**config.mk**
```make
export PLATFORM = asap7
export DESIGN_NAME = gen_reduce_flat
export DESIGN_NICKNAME = d
export VERILOG_FILES = /design/src/rtl/gen_reduce_if.sv /design/src/rtl/gen_reduce.sv /design/src/flat_wrapper.sv
export SDC_FILE = /design/constraint.sdc
export NUM_CORES = 1
export LEC_CHECK = 0
export ABC_AREA = 0
export BUFFER_PORTS_ARGS = -buffer_cell BUFx2_ASAP7_75t_R
export CORE_MARGIN = 3
export CORE_UTILIZATION = 58
export CORNER = BC
export DETAILED_ROUTE_END_ITERATION = 7
export MAX_ROUTING_LAYER = M5
export PLACE_DENSITY = 0.87
export SLEW_MARGIN = 10
export SYNTH_ARGS = -nofsm -noshare
export SYNTH_HDL_FRONTEND = slang
export SYNTH_SLANG_ARGS = --single-unit
```
**constraint.sdc**
```tcl
# times in ps, capacitances in fF
create_clock -name _clock -period 460 [get_ports _clock]
set_input_delay 46 -clock _clock [delete_from_list [all_inputs] [get_ports _clock]]
set_output_delay 46 -clock _clock [all_outputs]
set_load 1 [all_outputs]
```
**src/rtl/gen_reduce_if.sv**
```systemverilog
// Generator-protocol bundle seen by gen_reduce: its own caller side plus its child side.
// Latency: none, wires only.
// Backpressure: carries the ready/valid/done handshakes; no storage of its own.
interface gen_reduce_if #(
    parameter int WIDTH = 32
);
    // caller -> reducer
    logic                    _start;
    logic signed [WIDTH-1:0] base;
    logic signed [WIDTH-1:0] limit;
    logic signed [WIDTH-1:0] step;
    logic                    _ready;
    // reducer -> caller
    logic                    _valid;
    logic                    _done;
    logic signed [WIDTH-1:0] _0;
    logic signed [WIDTH-1:0] _1;
    logic signed [WIDTH-1:0] _2;
    logic signed [WIDTH-1:0] _3;
    // reducer -> child
    logic                    child__start;
    logic                    child__ready;
    logic signed [WIDTH-1:0] child_base;
    logic signed [WIDTH-1:0] child_limit;
    logic signed [WIDTH-1:0] child_step;
    // child -> reducer
    logic                    child__valid;
    logic                    child__done;
    logic signed [WIDTH-1:0] child__0;

    // The reducer itself.
    modport master (
        input  _start, base, limit, step, _ready,
        input  child__valid, child__done, child__0,
        output _valid, _done, _0, _1, _2, _3,
        output child__start, child__ready, child_base, child_limit, child_step
    );

    // The environment: the caller above and the child generator below.
    modport slave (
        output _start, base, limit, step, _ready,
        output child__valid, child__done, child__0,
        input  _valid, _done, _0, _1, _2, _3,
        input  child__start, child__ready, child_base, child_limit, child_step
    );
endinterface

```
**src/rtl/gen_reduce.sv**
```systemverilog
// Launches a child generator, drains its items and reduces them to (sum, count, min, max).
// Latency: tuple valid 1 cycle after the child's honoured done; done 1 cycle after the tuple handshake.
// Backpressure: child throttled by child__ready (optional idle gap per item); tuple held until _ready.
module gen_reduce #(
    parameter int WIDTH     = 32,
    parameter int READY_GAP = 0
) (
    input  logic         _clock,
    input  logic         _reset,
    gen_reduce_if.master bus
);

    localparam int GW = (READY_GAP > 1) ? $clog2(READY_GAP + 1) : 1;

    // Accumulator seeds: min starts at the largest positive value, max at its negation.
    localparam logic signed [WIDTH-1:0] L_POS_MAX = {1'b0, {(WIDTH-1){1'b1}}};
    localparam logic signed [WIDTH-1:0] L_NEG_MAX = -L_POS_MAX;

    typedef enum logic [2:0] {
        S_IDLE,
        S_LAUNCH,
        S_CONSUME,
        S_GAP,
        S_EMIT
    } state_t;

    state_t                  r_state;

    // Running reduction of the current child stream.
    logic signed [WIDTH-1:0] r_sum;
    logic signed [WIDTH-1:0] r_cnt;
    logic signed [WIDTH-1:0] r_min;
    logic signed [WIDTH-1:0] r_max;

    // Registered outputs.
    logic                    r_valid;
    logic                    r_done;
    logic signed [WIDTH-1:0] r_0;
    logic signed [WIDTH-1:0] r_1;
    logic signed [WIDTH-1:0] r_2;
    logic signed [WIDTH-1:0] r_3;
    logic                    r_child_start;
    logic                    r_child_ready;
    logic signed [WIDTH-1:0] r_child_base;
    logic signed [WIDTH-1:0] r_child_limit;
    logic signed [WIDTH-1:0] r_child_step;

    // r_mask: first CONSUME cycle, where the child's done may still be from its last run.
    // r_done_pend: done arrived together with an item; honour it once that item is taken.
    logic                    r_mask;
    logic                    r_done_pend;
    logic [GW-1:0]           r_gap_cnt;

    logic                    w_accept;
    logic                    w_done_hit;

    // Item handshake with the child, and a done that may end the stream this cycle.
    always_comb begin
        w_accept   = 1'b0;
        w_done_hit = 1'b0;
        if (r_state == S_CONSUME) begin
            w_accept   = r_child_ready && bus.child__valid;
            w_done_hit = !r_mask && (bus.child__done || r_done_pend);
        end
    end

    // Control FSM, reduction and all registered outputs; a new _start overrides any state.
    always_ff @(posedge _clock or negedge _reset) begin
        if (!_reset) begin
            r_state       <= S_IDLE;
            r_sum         <= '0;
            r_cnt         <= '0;
            r_min         <= '0;
            r_max         <= '0;
            r_valid       <= 1'b0;
            r_done        <= 1'b0;
            r_0           <= '0;
            r_1           <= '0;
            r_2           <= '0;
            r_3           <= '0;
            r_child_start <= 1'b0;
            r_child_ready <= 1'b0;
            r_child_base  <= '0;
            r_child_limit <= '0;
            r_child_step  <= '0;
            r_mask        <= 1'b0;
            r_done_pend   <= 1'b0;
            r_gap_cnt     <= '0;
        end else if (bus._start) begin
            r_child_base  <= bus.base;
            r_child_limit <= bus.limit;
            r_child_step  <= bus.step;
            r_sum         <= '0;
            r_cnt         <= '0;
            r_min         <= L_POS_MAX;
            r_max         <= L_NEG_MAX;
            r_valid       <= 1'b0;
            r_done        <= 1'b0;
            r_child_start <= 1'b1;
            r_child_ready <= 1'b0;
            r_mask        <= 1'b0;
            r_done_pend   <= 1'b0;
            r_state       <= S_LAUNCH;
        end else begin
            case (r_state)
                S_IDLE: begin
                    r_done        <= 1'b1;
                    r_valid       <= 1'b0;
                    r_child_start <= 1'b0;
                    r_child_ready <= 1'b0;
                end

                S_LAUNCH: begin
                    r_child_start <= 1'b0;
                    r_child_ready <= 1'b1;
                    r_mask        <= 1'b1;
                    r_done_pend   <= 1'b0;
                    r_state       <= S_CONSUME;
                end

                S_CONSUME: begin
                    r_mask <= 1'b0;
                    if (w_accept) begin
                        r_sum <= r_sum + bus.child__0;
                        r_cnt <= r_cnt + WIDTH'(1);
                        if (bus.child__0 < r_min) r_min <= bus.child__0;
                        if (bus.child__0 > r_max) r_max <= bus.child__0;
                        if (!r_mask && bus.child__done) r_done_pend <= 1'b1;
                        if (READY_GAP > 0) begin
                            r_child_ready <= 1'b0;
                            r_gap_cnt     <= GW'(READY_GAP);
                            r_state       <= S_GAP;
                        end
                    end else if (w_done_hit) begin
                        // Stream finished: latch the tuple; an empty run reports min = max = 0.
                        r_child_ready <= 1'b0;
                        r_done_pend   <= 1'b0;
                        r_valid       <= 1'b1;
                        r_0           <= r_sum;
                        r_1           <= r_cnt;
                        r_2           <= (r_cnt == '0) ? '0 : r_min;
                        r_3           <= (r_cnt == '0) ? '0 : r_max;
                        r_state       <= S_EMIT;
                    end
                end

                S_GAP: begin
                    r_child_ready <= 1'b0;
                    if (r_gap_cnt <= GW'(1)) begin
                        r_child_ready <= 1'b1;
                        r_state       <= S_CONSUME;
                    end else begin
                        r_gap_cnt <= r_gap_cnt - GW'(1);
                    end
                end

                S_EMIT: begin
                    if (bus._ready) begin
                        r_valid <= 1'b0;
                        r_done  <= 1'b1;
                        r_state <= S_IDLE;
                    end
                end

                default: begin
                    r_state <= S_IDLE;
                end
            endcase
        end
    end

    assign bus._valid       = r_valid;
    assign bus._done        = r_done;
    assign bus._0           = r_0;
    assign bus._1           = r_1;
    assign bus._2           = r_2;
    assign bus._3           = r_3;
    assign bus.child__start = r_child_start;
    assign bus.child__ready = r_child_ready;
    assign bus.child_base   = r_child_base;
    assign bus.child_limit  = r_child_limit;
    assign bus.child_step   = r_child_step;

endmodule

```
**src/flat_wrapper.sv**
```systemverilog
// flat-port wrapper written by rule: the top's interface ports become plain ports
module gen_reduce_flat 
#(
    parameter int WIDTH     = 32,
    parameter int READY_GAP = 0
)
  (_clock, _reset, bus__start, bus_base, bus_limit, bus_step, bus__ready, bus_child__valid, bus_child__done, bus_child__0, bus__valid, bus__done, bus__0, bus__1, bus__2, bus__3, bus_child__start, bus_child__ready, bus_child_base, bus_child_limit, bus_child_step);
  gen_reduce_if #(.WIDTH(WIDTH)) bus_i ();
  input  logic _clock;
  input  logic _reset;
  input wire logic [$bits(bus_i._start)-1:0] bus__start;
  input wire logic [$bits(bus_i.base)-1:0] bus_base;
  input wire logic [$bits(bus_i.limit)-1:0] bus_limit;
  input wire logic [$bits(bus_i.step)-1:0] bus_step;
  input wire logic [$bits(bus_i._ready)-1:0] bus__ready;
  input wire logic [$bits(bus_i.child__valid)-1:0] bus_child__valid;
  input wire logic [$bits(bus_i.child__done)-1:0] bus_child__done;
  input wire logic [$bits(bus_i.child__0)-1:0] bus_child__0;
  output wire logic [$bits(bus_i._valid)-1:0] bus__valid;
  output wire logic [$bits(bus_i._done)-1:0] bus__done;
  output wire logic [$bits(bus_i._0)-1:0] bus__0;
  output wire logic [$bits(bus_i._1)-1:0] bus__1;
  output wire logic [$bits(bus_i._2)-1:0] bus__2;
  output wire logic [$bits(bus_i._3)-1:0] bus__3;
  output wire logic [$bits(bus_i.child__start)-1:0] bus_child__start;
  output wire logic [$bits(bus_i.child__ready)-1:0] bus_child__ready;
  output wire logic [$bits(bus_i.child_base)-1:0] bus_child_base;
  output wire logic [$bits(bus_i.child_limit)-1:0] bus_child_limit;
  output wire logic [$bits(bus_i.child_step)-1:0] bus_child_step;
  assign bus_i._start = bus__start;
  assign bus_i.base = bus_base;
  assign bus_i.limit = bus_limit;
  assign bus_i.step = bus_step;
  assign bus_i._ready = bus__ready;
  assign bus_i.child__valid = bus_child__valid;
  assign bus_i.child__done = bus_child__done;
  assign bus_i.child__0 = bus_child__0;
  assign bus__valid = bus_i._valid;
  assign bus__done = bus_i._done;
  assign bus__0 = bus_i._0;
  assign bus__1 = bus_i._1;
  assign bus__2 = bus_i._2;
  assign bus__3 = bus_i._3;
  assign bus_child__start = bus_i.child__start;
  assign bus_child__ready = bus_i.child__ready;
  assign bus_child_base = bus_i.child_base;
  assign bus_child_limit = bus_i.child_limit;
  assign bus_child_step = bus_i.child_step;
  gen_reduce #(.WIDTH(WIDTH), .READY_GAP(READY_GAP)) u_core (._clock(_clock), ._reset(_reset), .bus(bus_i));
endmodule
```
==> results.toml, run 1 <==
[outcome]
status = "complete, no violations"

[clock_tree]
cts_max_level = 1
post_cts_resized = 0
cts_buffers = 20
clock-sinks = 361
clock_latency_ps = 74
cts-root-buf = "BUFx8"
cts_buffer_depth = 3
cts_tree = "built"
cts.reportedPaths.clkPinSlew_ps = 18

[detailed_routing]
vias = 22000
drt-total-wl_mm = 7.64
drc = 0
wire_per_inst_um = 2.57
drt.antenna.violating_nets = 0
viasPerCell = 7.41
dr.pass1.iters = 4
drt_iter0_markers = 701

[cells_and_area]
drive_gt1_share_pct = 37.1
area_growth_pct = 18.9
final_cell_area_um2 = 350
diodes = 0
n_fill_cell = 2284
fin_util_pct = 70.4
final_nets = 2934

[critical_path]
crit_path_start_kind = "flop"
r2r-end = "u_core.r_cnt[31]"
cp_max_fo = 7
worstPathRequired_ps = 519
end_kind = "flop"
r2r_cells = 9
worstReg2RegStart = "u_core.r_cnt[0]"
r2r_slack_ps = 91
cp.arrival_ps = 428
crit_type = "flop to flop"

[power]
finalPower_uw = 2980
p_comb_share_pct = 27.9
switching_power_uw = 951
powerDensity_mw_per_mm2 = 8500
pwr-share-seq_pct = 42.8
p_sw_share_pct = 31.9
clockPowerShare_pct = 29.2
leakage_uw = 0.181
p_int_uw = 2030
ir_worst_vdd_mv = 5.89

[logic_synthesis]
yosys-top-cells-area = "DFFASRHQNx1 46%, AND2x2 6.1%, AO21x1 5.6%"
synth_top_area_share_pct = 46.5
post-synth-top-count-cell = "DFFASRHQNx1"
syn_area_per_cell_um2 = 0.143
ys_seq_area_share_pct = 46.5
synth_ff_type = "DFFASRHQNx1"
yosys_warnings = 1
synthDistinctLibCells = 45
async_reset_ff_share_pct = 100
synth_seq_cells = 361
synth_common_cells = "361 x DFFASRHQNx1, 301 x INVx1, 205 x AND2x2"
synthCells = 2062
synth_area_um2 = 294
yosys.area.top_type = "DFFASRHQNx1"

[timing]
min_period_ps = 369
hold_violations = 0
slew_headroom_pct = 21.1
period_share_pct = 80.3
fin_setup_tns_ps = 0
finClkSkew_ps = 10.9
drv_slew = 0
clock.fmax_ghz = 2.71
hold_ws_ps = 4.89
setup_viol = 0
rsz0062_at_grt = "false"
worst_pin_slew_ps = 253

[floorplan]
io_pins = 362
die_area_um2 = 814
initial_core_util_pct = 59.2
die_h_um = 28.5
row_count = 82
fp.dieW_um = 28.5
core_um2 = 497

[global_routing]
grt_overflow = 0
use_m4_pct = 5.90
grt_pass1_wl_mm = 11.6
m3_usage_pct = 22.5
top_usage_layer = "M3"
m2_usage_pct = 21.9
grt_max_degree = 97
track_usage_pct = 14.1
grt_pass1_vias = 20400

[placement]
finalWeightedCongestion = 0.652
dpl.hpwl_mm = 5.63
dpl_cell_area_um2 = 334
io_buffers = 361

[hold_path]
hold_depth = 4
hp-start = "bus_step[8]"
hp-class = "input port to flop"
min_to = "u_core.bus.child_step[8]"

[flow_run]
cap_violations = 0
-- flip-flops by register name (all words and copies together) (netlist names) --
| name | flops |
|---|---|
| u_core.bus._3 | 32 |
| u_core.r_state | 3 |
| u_core.bus._2 | 32 |
| u_core.bus.child_step | 32 |
| u_core.r_mask | 1 |
| u_core.bus._valid | 1 |
| u_core.bus._0 | 32 |
| u_core.bus.child_limit | 32 |
| u_core.bus._done | 1 |
| u_core.r_max | 32 |
| u_core.bus._1 | 32 |
| u_core.r_done_pend | 1 |
| u_core.bus.child__start | 1 |
| u_core.r_min | 32 |
| u_core.bus.child_base | 32 |
| u_core.r_cnt | 32 |
| u_core.r_sum | 32 |
| u_core.bus.child__ready | 1 |
-- through the flow --
step | cells | worst slack [ps]
6_report | 2974 | 90.8
5_1_grt | 2974 | 84.1
4_1_cts | 2973 | 94.0
3_5_place_dp | 2839 | 96.3
3_3_place_gp | 2839 | 102
2_1_floorplan | 2422 | 111
-- power groups by stage --
| stage | clock (uW) | sequential, uW | combinational (uW) |
|---|---|---|---|
| floorplan | 0 | 1280 | 506 |
| global placement | 0 | 1290 | 806 |
| detailed placement | 0 | 1300 | 815 |
| CTS | 870 | 1280 | 840 |
| global route | 902 | 1280 | 881 |
| finish | 870 | 1280 | 832 |
-- what timing repair did --
item,CTS,global route
hold buffers,101,0
setup buffers,0,0
hold endpoints to repair,163,0
-- logic make-up (layout without fill, tap and decap cells) --
family,Yosys count,after routing,synth area share (%)
AOI/OAI and AO/OA,499,499,19.2
xor gates and xnor gates,109,109,5.94
adders and majority gates,30,30,1.36
buffers and inverters,429,817,7.64
DFF,361,361,46.5
other,1,361,0.0149
and+or+nand+nor,633,633,19.4
-- critical path, stage by stage, from the launching register on --
cell,delay [ps]
DFFASRHQNx1,54
OR4x2,45
OR4x2,39
OR5x1,45
OR5x1,48
OR5x1,47
OR3x2,31
OR2x2,21
XOR2x1,9
AND2x2,16
-- final cells by class --
cell class / count / area, um^2 / share of cell area [%]
clock inverters: 5 / 1.04 / 0.296
tie cells: 361 / 15.8 / 4.51
repair buffers: 483 / 36.3 / 10.4
multi-input cells: 1271 / 135 / 38.6
inverters: 301 / 13.2 / 3.77
well taps: 164 / 4.78 / 1.37
flip-flops and latches: 361 / 137 / 39.1
clock buffers: 28 / 7.09 / 2.02
-- cells in the final DEF, fill, tap and decap left out, types with 14 or more instances in the layout --
cell	instances
AND2x2	204
AND3x1	85
AND4x1	20
AO21x1	190
AO221x1	15
AO22x1	17
AOI21x1	22
BUFx16f	18
BUFx2	464
BUFx3	14
DFFASRHQNx1	361
INVx1	300
MAJx2	29
NAND2x1	112
NOR2x1	77
OA211x2	35
OA21x2	88
OAI21x1	26
OAI22x1	65
OR2x2	25
OR3x1	62
OR4x1	15
TIEHIx1	361
XNOR2x2	48
XOR2x2	60
-- metal layers --
| layer | up-vias | wire length [um] | share of wire [%] |
|---|---|---|---|
| M6 | 0 | 0 | 0 |
| M7 | - | 0 | 0 |
| M5 | 0 | 313 | 4.1 |
| M1 | 7894 | - | - |
| M4 | 246 | 1270 | 17 |
| M2 | 12000 | 2290 | 30 |
| M3 | 1897 | 3760 | 49 |
-- how the worst max path moves through the flow --
stage                     from               end  cells past startpoint
4_1_cts        u_core.r_cnt[0]  u_core.r_cnt[31]                      9
2_1_floorplan  u_core.r_cnt[0]  u_core.r_cnt[31]                      9
3_5_place_dp   u_core.r_cnt[0]  u_core.r_cnt[31]                      9
6_report       u_core.r_cnt[0]  u_core.r_cnt[31]                      9
5_1_grt        u_core.r_cnt[0]  u_core.r_cnt[31]                      9
3_3_place_gp   u_core.r_cnt[0]  u_core.r_cnt[31]                      9
Note: power is estimated with default switching activity, not from simulation.
==> run 2: changes to the inputs <==
==> constraint.sdc (replaced) <==
# times in ps, capacitances in fF
create_clock -name _clock -period 380 [get_ports _clock]
set_input_delay 38 -clock _clock [delete_from_list [all_inputs] [get_ports _clock]]
set_output_delay 38 -clock _clock [all_outputs]
set_load 1 [all_outputs]
==> run 2 against run 1 <==
Net effect: clock power increased by 20%; wire length increased by 1.1%; design area grew 0.72%; worst setup slack worse by 70 ps; non-clock buffer count rose by 42; sequential share of layout area is 0.28 points lower; largest cell class unchanged; first-iteration DRC count decreased by 7.8%; sequential cell count unchanged; global-route usage is 0.11 points higher; critical path type unchanged; hold slack worse by 3.2 ps; clock-buffer cell count increased by 2; die area is the same.
==> results.toml, run 2 (synthesized netlist as in run 1, its figures left out) <==
[outcome]
status = "complete, no violations"

[global_routing]
grt_pass1_wl_mm = 11.6
grt_overflow = 0
track_usage_pct = 14.2
grt_pass1_vias = 20300
grt_max_degree = 106

[floorplan]
die_h_um = 28.5
row_count = 82
core_um2 = 497
initial_core_util_pct = 59.2
fp.dieW_um = 28.5
die_area_um2 = 814
io_pins = 362

[timing]
drv_slew = 0
worst_pin_slew_ps = 245
slew_headroom_pct = 23.5
finClkSkew_ps = 6.82
rsz0062_at_grt = "false"
min_period_ps = 359
fin_setup_tns_ps = 0
setup_viol = 0
period_share_pct = 94.5
clock.fmax_ghz = 2.78
hold_violations = 0

[clock_tree]
clock_latency_ps = 69
clock-sinks = 361
cts_tree = "built"
cts_max_level = 1
cts.reportedPaths.clkPinSlew_ps = 17
post_cts_resized = 0
cts_buffers = 19
cts-root-buf = "BUFx8"
cts_buffer_depth = 3

[critical_path]
path_depth = 9
r2r_cells = 9
crit_chain = "OR4x2, OR4x2, OR5x1, OR5x1, OR5x1, OR3x2, OR2x2, XOR2x1, AND2x2"
cp_max_fo = 7
crit_buf_inv = 0
worst_path_largest_cell_delay_ps = 55
slowest_stage = "DFFASRHQNx1"
crit_path_start_kind = "flop"
cp.arrival_ps = 412
worstPathRequired_ps = 433
path_delay_family = "simple AND/OR/NAND/NOR gates"
end_kind = "flop"
crit_type = "flop to flop"
crit_path_frequent_cell = "OR5x1"

[power]
powerDensity_mw_per_mm2 = 10200
leakage_uw = 0.183
ir_worst_vdd_mv = 6.85

[cells_and_area]
final_common_cell = "BUFx2"
multi_input_area_um2 = 135
n_fill_cell = 2305
diodes = 0
area_growth_pct = 19.8
drive_gt1_share_pct = 38.0
final_cell_mix = "503 x BUFx2, 361 x DFFASRHQNx1, 361 x TIEHIx1, 300 x INVx1, 204 x AND2x2"
regArea_um2 = 137
final_nets = 2975
finalNonFillerCells = 3016

[detailed_routing]
dr.pass1.iters = 4
viasPerCell = 7.40
vias = 22300
drt-total-wl_mm = 7.72
wire_per_inst_um = 2.56
drt_iter0_markers = 646
drc = 0
drt.antenna.violating_nets = 0

[placement]
dp_cells = 2842
finalWeightedCongestion = 0.645
dpl.hpwl_mm = 5.63
io_buffers = 361

[hold_path]
hp-class = "input port to flop"
hold_depth = 4

[flow_run]
cap_violations = 0
[run 2: cell count changes in the layout (fill, tap and decap cells not counted), moves of 2 or more]
cell     previous run  this run
BUFx2             464       503
BUFx6f              7         9
BUFx16f            18        16
BUFx8               6        10
[run 2: worst paths after layout]
path                                   from  slack [ps]                         end
setup / recovery            u_core.r_cnt[0]          21            u_core.r_cnt[31]
hold / removal                  bus_step[8]           2    u_core.bus.child_step[8]
setup reg to reg            u_core.r_cnt[0]          21            u_core.r_cnt[31]
hold reg to reg            u_core.r_sum[23]          39            u_core.r_sum[23]
max in group asynchronous            _reset         299  u_core.bus.child_limit[14]
min in group asynchronous            _reset           3            u_core.bus._1[4]
[run 2: repair_timing]
action | CTS | global route
hold endpoints to repair | 137 | 0
setup buffers | 0 | 0
hold buffers | 141 | 0
[run 2: area by class of cell]
cell class | count | area share (%)
Clock buffer | 30 | 2.10
Clock inverter | 3 | 0.0827
Inverter | 301 | 3.74
Multi-Input combinational cell | 1271 | 38.3
Sequential cell | 361 | 38.8
Tap cell | 164 | 1.36
Tie cell | 361 | 4.48
Timing Repair Buffer | 525 | 11.1
[run 2: worst reg2reg max path: cells and delay by family (launching register included)]
kind	cells	stage delay, ps
and+or+nand+nor	8	281
DFF	1	55
xor gates and xnor gates	1	8
[run 2: per-stage QoR]
stage | worst slack [ps] | instance area (um^2) | hold WS [ps] | total power [uW] | utilization, %
floorplan | 31.1 | 310 | 21.1 | 2160 | -
global placement | 31.9 | 335 | 38.0 | 2540 | 67.3
detailed placement | 27.2 | 335 | 38.6 | 2550 | 67.3
CTS | 21.1 | 353 | 0.0819 | 3600 | 70.9
global route | 13.1 | 353 | 0.356 | 3710 | 70.9
finish | 20.8 | 353 | 1.70 | 3600 | 70.9
[run 2: report_power, final]
| group | switching, uW | total, uW | internal [uW] |
|---|---|---|---|
| Sequential | 147 | 1540 | 1400 |
| Combinational | 488 | 1020 | 530 |
| Clock | 497 | 1040 | 542 |
[run 2: per-layer routing]
layer  track usage, %  vias up  wire [um]
M1                  -     7977          -
M2               22.2    12200       2330
M3               22.6     1911       3810
M4               5.92      253       1270
M5               2.69        0        308
M6                  -        0          0
M7                  -        -          0
==> run 3: changes to the inputs <==
--- a/config.mk
+++ b/config.mk
@@ -8,11 +8,11 @@
 export ABC_AREA = 0
 export BUFFER_PORTS_ARGS = -buffer_cell BUFx2_ASAP7_75t_R
 export CORE_MARGIN = 3
-export CORE_UTILIZATION = 58
+export CORE_UTILIZATION = 50
 export CORNER = BC
 export DETAILED_ROUTE_END_ITERATION = 7
 export MAX_ROUTING_LAYER = M5
-export PLACE_DENSITY = 0.87
+export PLACE_DENSITY = 0.77
 export SLEW_MARGIN = 10
 export SYNTH_ARGS = -nofsm -noshare
 export SYNTH_HDL_FRONTEND = slang
==> run 3 against run 2 <==
Net effect: die area grew 13%; non-clock buffer count grew 66; via count grew 0.23%; global-route usage shrank 1.5 points; register-to-register slack lost 7 ps; sequential share of layout area shrank 0.67 points; highest routed layer unchanged.
==> results.toml, run 3 (synthesized netlist as in run 1, its figures left out) <==
[outcome]
status = "complete, no violations"

[floorplan]
fp.dieW_um = 30.3
core_um2 = 575
die_h_um = 30.3
die_area_um2 = 916
initial_core_util_pct = 51.2
row_count = 88
io_pins = 362

[clock_tree]
cts.reportedPaths.clkPinSlew_ps = 16
cts_max_level = 1
cts-root-buf = "BUFx8"
post_cts_resized = 0
clock_latency_ps = 73
cts_tree = "built"
cts_buffers = 20
clock-sinks = 361
cts_buffer_depth = 3
postCtsHoldBufs = 202
post_cts.repair.setup_buffers = 0

[detailed_routing]
drt.antenna.violating_nets = 0
dr.pass1.iters = 7
drt_iter0_markers = 548
wire_per_inst_um = 2.52
drc = 0
viasPerCell = 7.22
vias = 22400
drt-total-wl_mm = 7.79

[critical_path]
crit_path_start_kind = "flop"
cp.arrival_ps = 423
worst_path_largest_cell_delay_ps = 52
slowest_stage = "DFFASRHQNx1"
end_kind = "flop"
crit_chain = "OR4x2, OR4x2, OR5x1, OR5x1, OR5x1, OR3x2, OR2x2, XOR2x1, AND2x2"
cp_max_fo = 7
worstPathRequired_ps = 437
crit_path_frequent_cell = "OR5x1"
crit_type = "flop to flop"

[cells_and_area]
final_cell_mix = "562 x BUFx2, 361 x DFFASRHQNx1, 361 x TIEHIx1, 300 x INVx1, 204 x AND2x2"
final_common_cell = "BUFx2"
area_growth_pct = 21.9
finalNonFillerCells = 3097
n_fill_cell = 2764
diodes = 0
final_nets = 3042
drive_gt1_share_pct = 39.5

[power]
powerDensity_mw_per_mm2 = 10200
pwr-share-seq_pct = 41.9
p_int_uw = 2520
ir_worst_vdd_mv = 4.32
switching_power_uw = 1160
leakage_uw = 0.187
p_comb_share_pct = 28.0
clockPowerShare_pct = 30.1
p_sw_share_pct = 31.5

[timing]
rsz0062_at_grt = "false"
clock.fmax_ghz = 2.73
finClkSkew_ps = 8.62
drv_slew = 0
period_share_pct = 96.3
min_period_ps = 366
hold_ws_ps = 2.73
hold_violations = 0
setup_viol = 0
slew_headroom_pct = 41.0
fin_setup_tns_ps = 0
worst_pin_slew_ps = 189

[global_routing]
grt_pass1_vias = 20300
grt_max_degree = 93
grt_pass1_wl_mm = 11.6
track_usage_pct = 12.7
grt_overflow = 0

[placement]
finalWeightedCongestion = 0.643
dp_cells = 2858
dpl.hpwl_mm = 5.61
io_buffers = 361

[hold_path]
hp-class = "input port to flop"

[flow_run]
cap_violations = 0
-- run 3: cell count changes in the layout (fill, tap and decap cells not counted) --
cell,previous run,this run
INVx5,2,3
BUFx16f,16,18
BUFx12,2,3
BUFx3,15,19
CKINVDCx6p67,0,1
INVx3,1,4
BUFx8,10,8
BUFx2,503,562
-- run 3: layer usage --
layer / GRT usage [%] / vias up / routed length [um]
M1: - / 8114 / -
M2: 20.6 / 12300 / 2560
M3: 19.7 / 1689 / 3750
M4: 4.92 / 247 / 1170
M5: 2.46 / 0 / 316
M6: - / 0 / 0
M7: - / - / 0
-- run 3: power by group through the flow --
stage / clock, uW / sequential [uW] / combinational, uW
after CTS: 1110 / 1540 / 1040
after detailed placement: 0 / 1560 / 992
after global placement: 0 / 1560 / 986
final: 1110 / 1540 / 1030
after global routing: 1150 / 1550 / 1090
after floorplan: 0 / 1540 / 613
-- run 3: worst max-delay path, delay by kind of cell, from the launching register on --
kind             cells  cell delay (ps)
flip-flops           1               52
AND/OR/NAND/NOR      8              291
XOR/XNOR             1                9
-- run 3: final timing paths --
check | startpoint | to | slack, ps | cells after the start
min in group asynchronous | _reset | u_core.bus._1[9] | 12 | 4
hold / removal | bus_child__0[24] | u_core.r_max[24] | 3 | 3
setup reg to reg | u_core.r_cnt[1] | u_core.r_cnt[31] | 14 | 9
hold reg to reg | u_core.r_sum[23] | u_core.r_sum[23] | 39 | 1
setup / recovery | u_core.r_cnt[1] | u_core.r_cnt[31] | 14 | 9
max in group asynchronous | _reset | u_core.r_done_pend | 291 | 4
-- run 3: stage by stage --
| step | util [%] | power, uW | setup slack [ps] | cell area [um^2] |
|---|---|---|---|---|
| after global routing | 62.4 | 3790 | 6.02 | 359 |
| after CTS | 62.4 | 3690 | 16.5 | 359 |
| after detailed placement | 58.4 | 2560 | 18.3 | 335 |
| after global placement | 58.4 | 2550 | 21.8 | 335 |
| after floorplan | - | 2160 | 31.1 | 310 |
| final | 62.4 | 3680 | 14.1 | 359 |
-- run 3: cell type report --
type	instances	area, um^2	share of cell area [%]
Sequential cell	361	137	38.1
Multi-Input combinational cell	1271	135	37.7
Timing Repair Buffer	591	44.1	12.3
Tie cell	361	15.8	4.40
Inverter	301	13.2	3.68
Clock buffer	28	7.70	2.14
Tap cell	176	5.13	1.43
Clock inverter	8	0.962	0.268
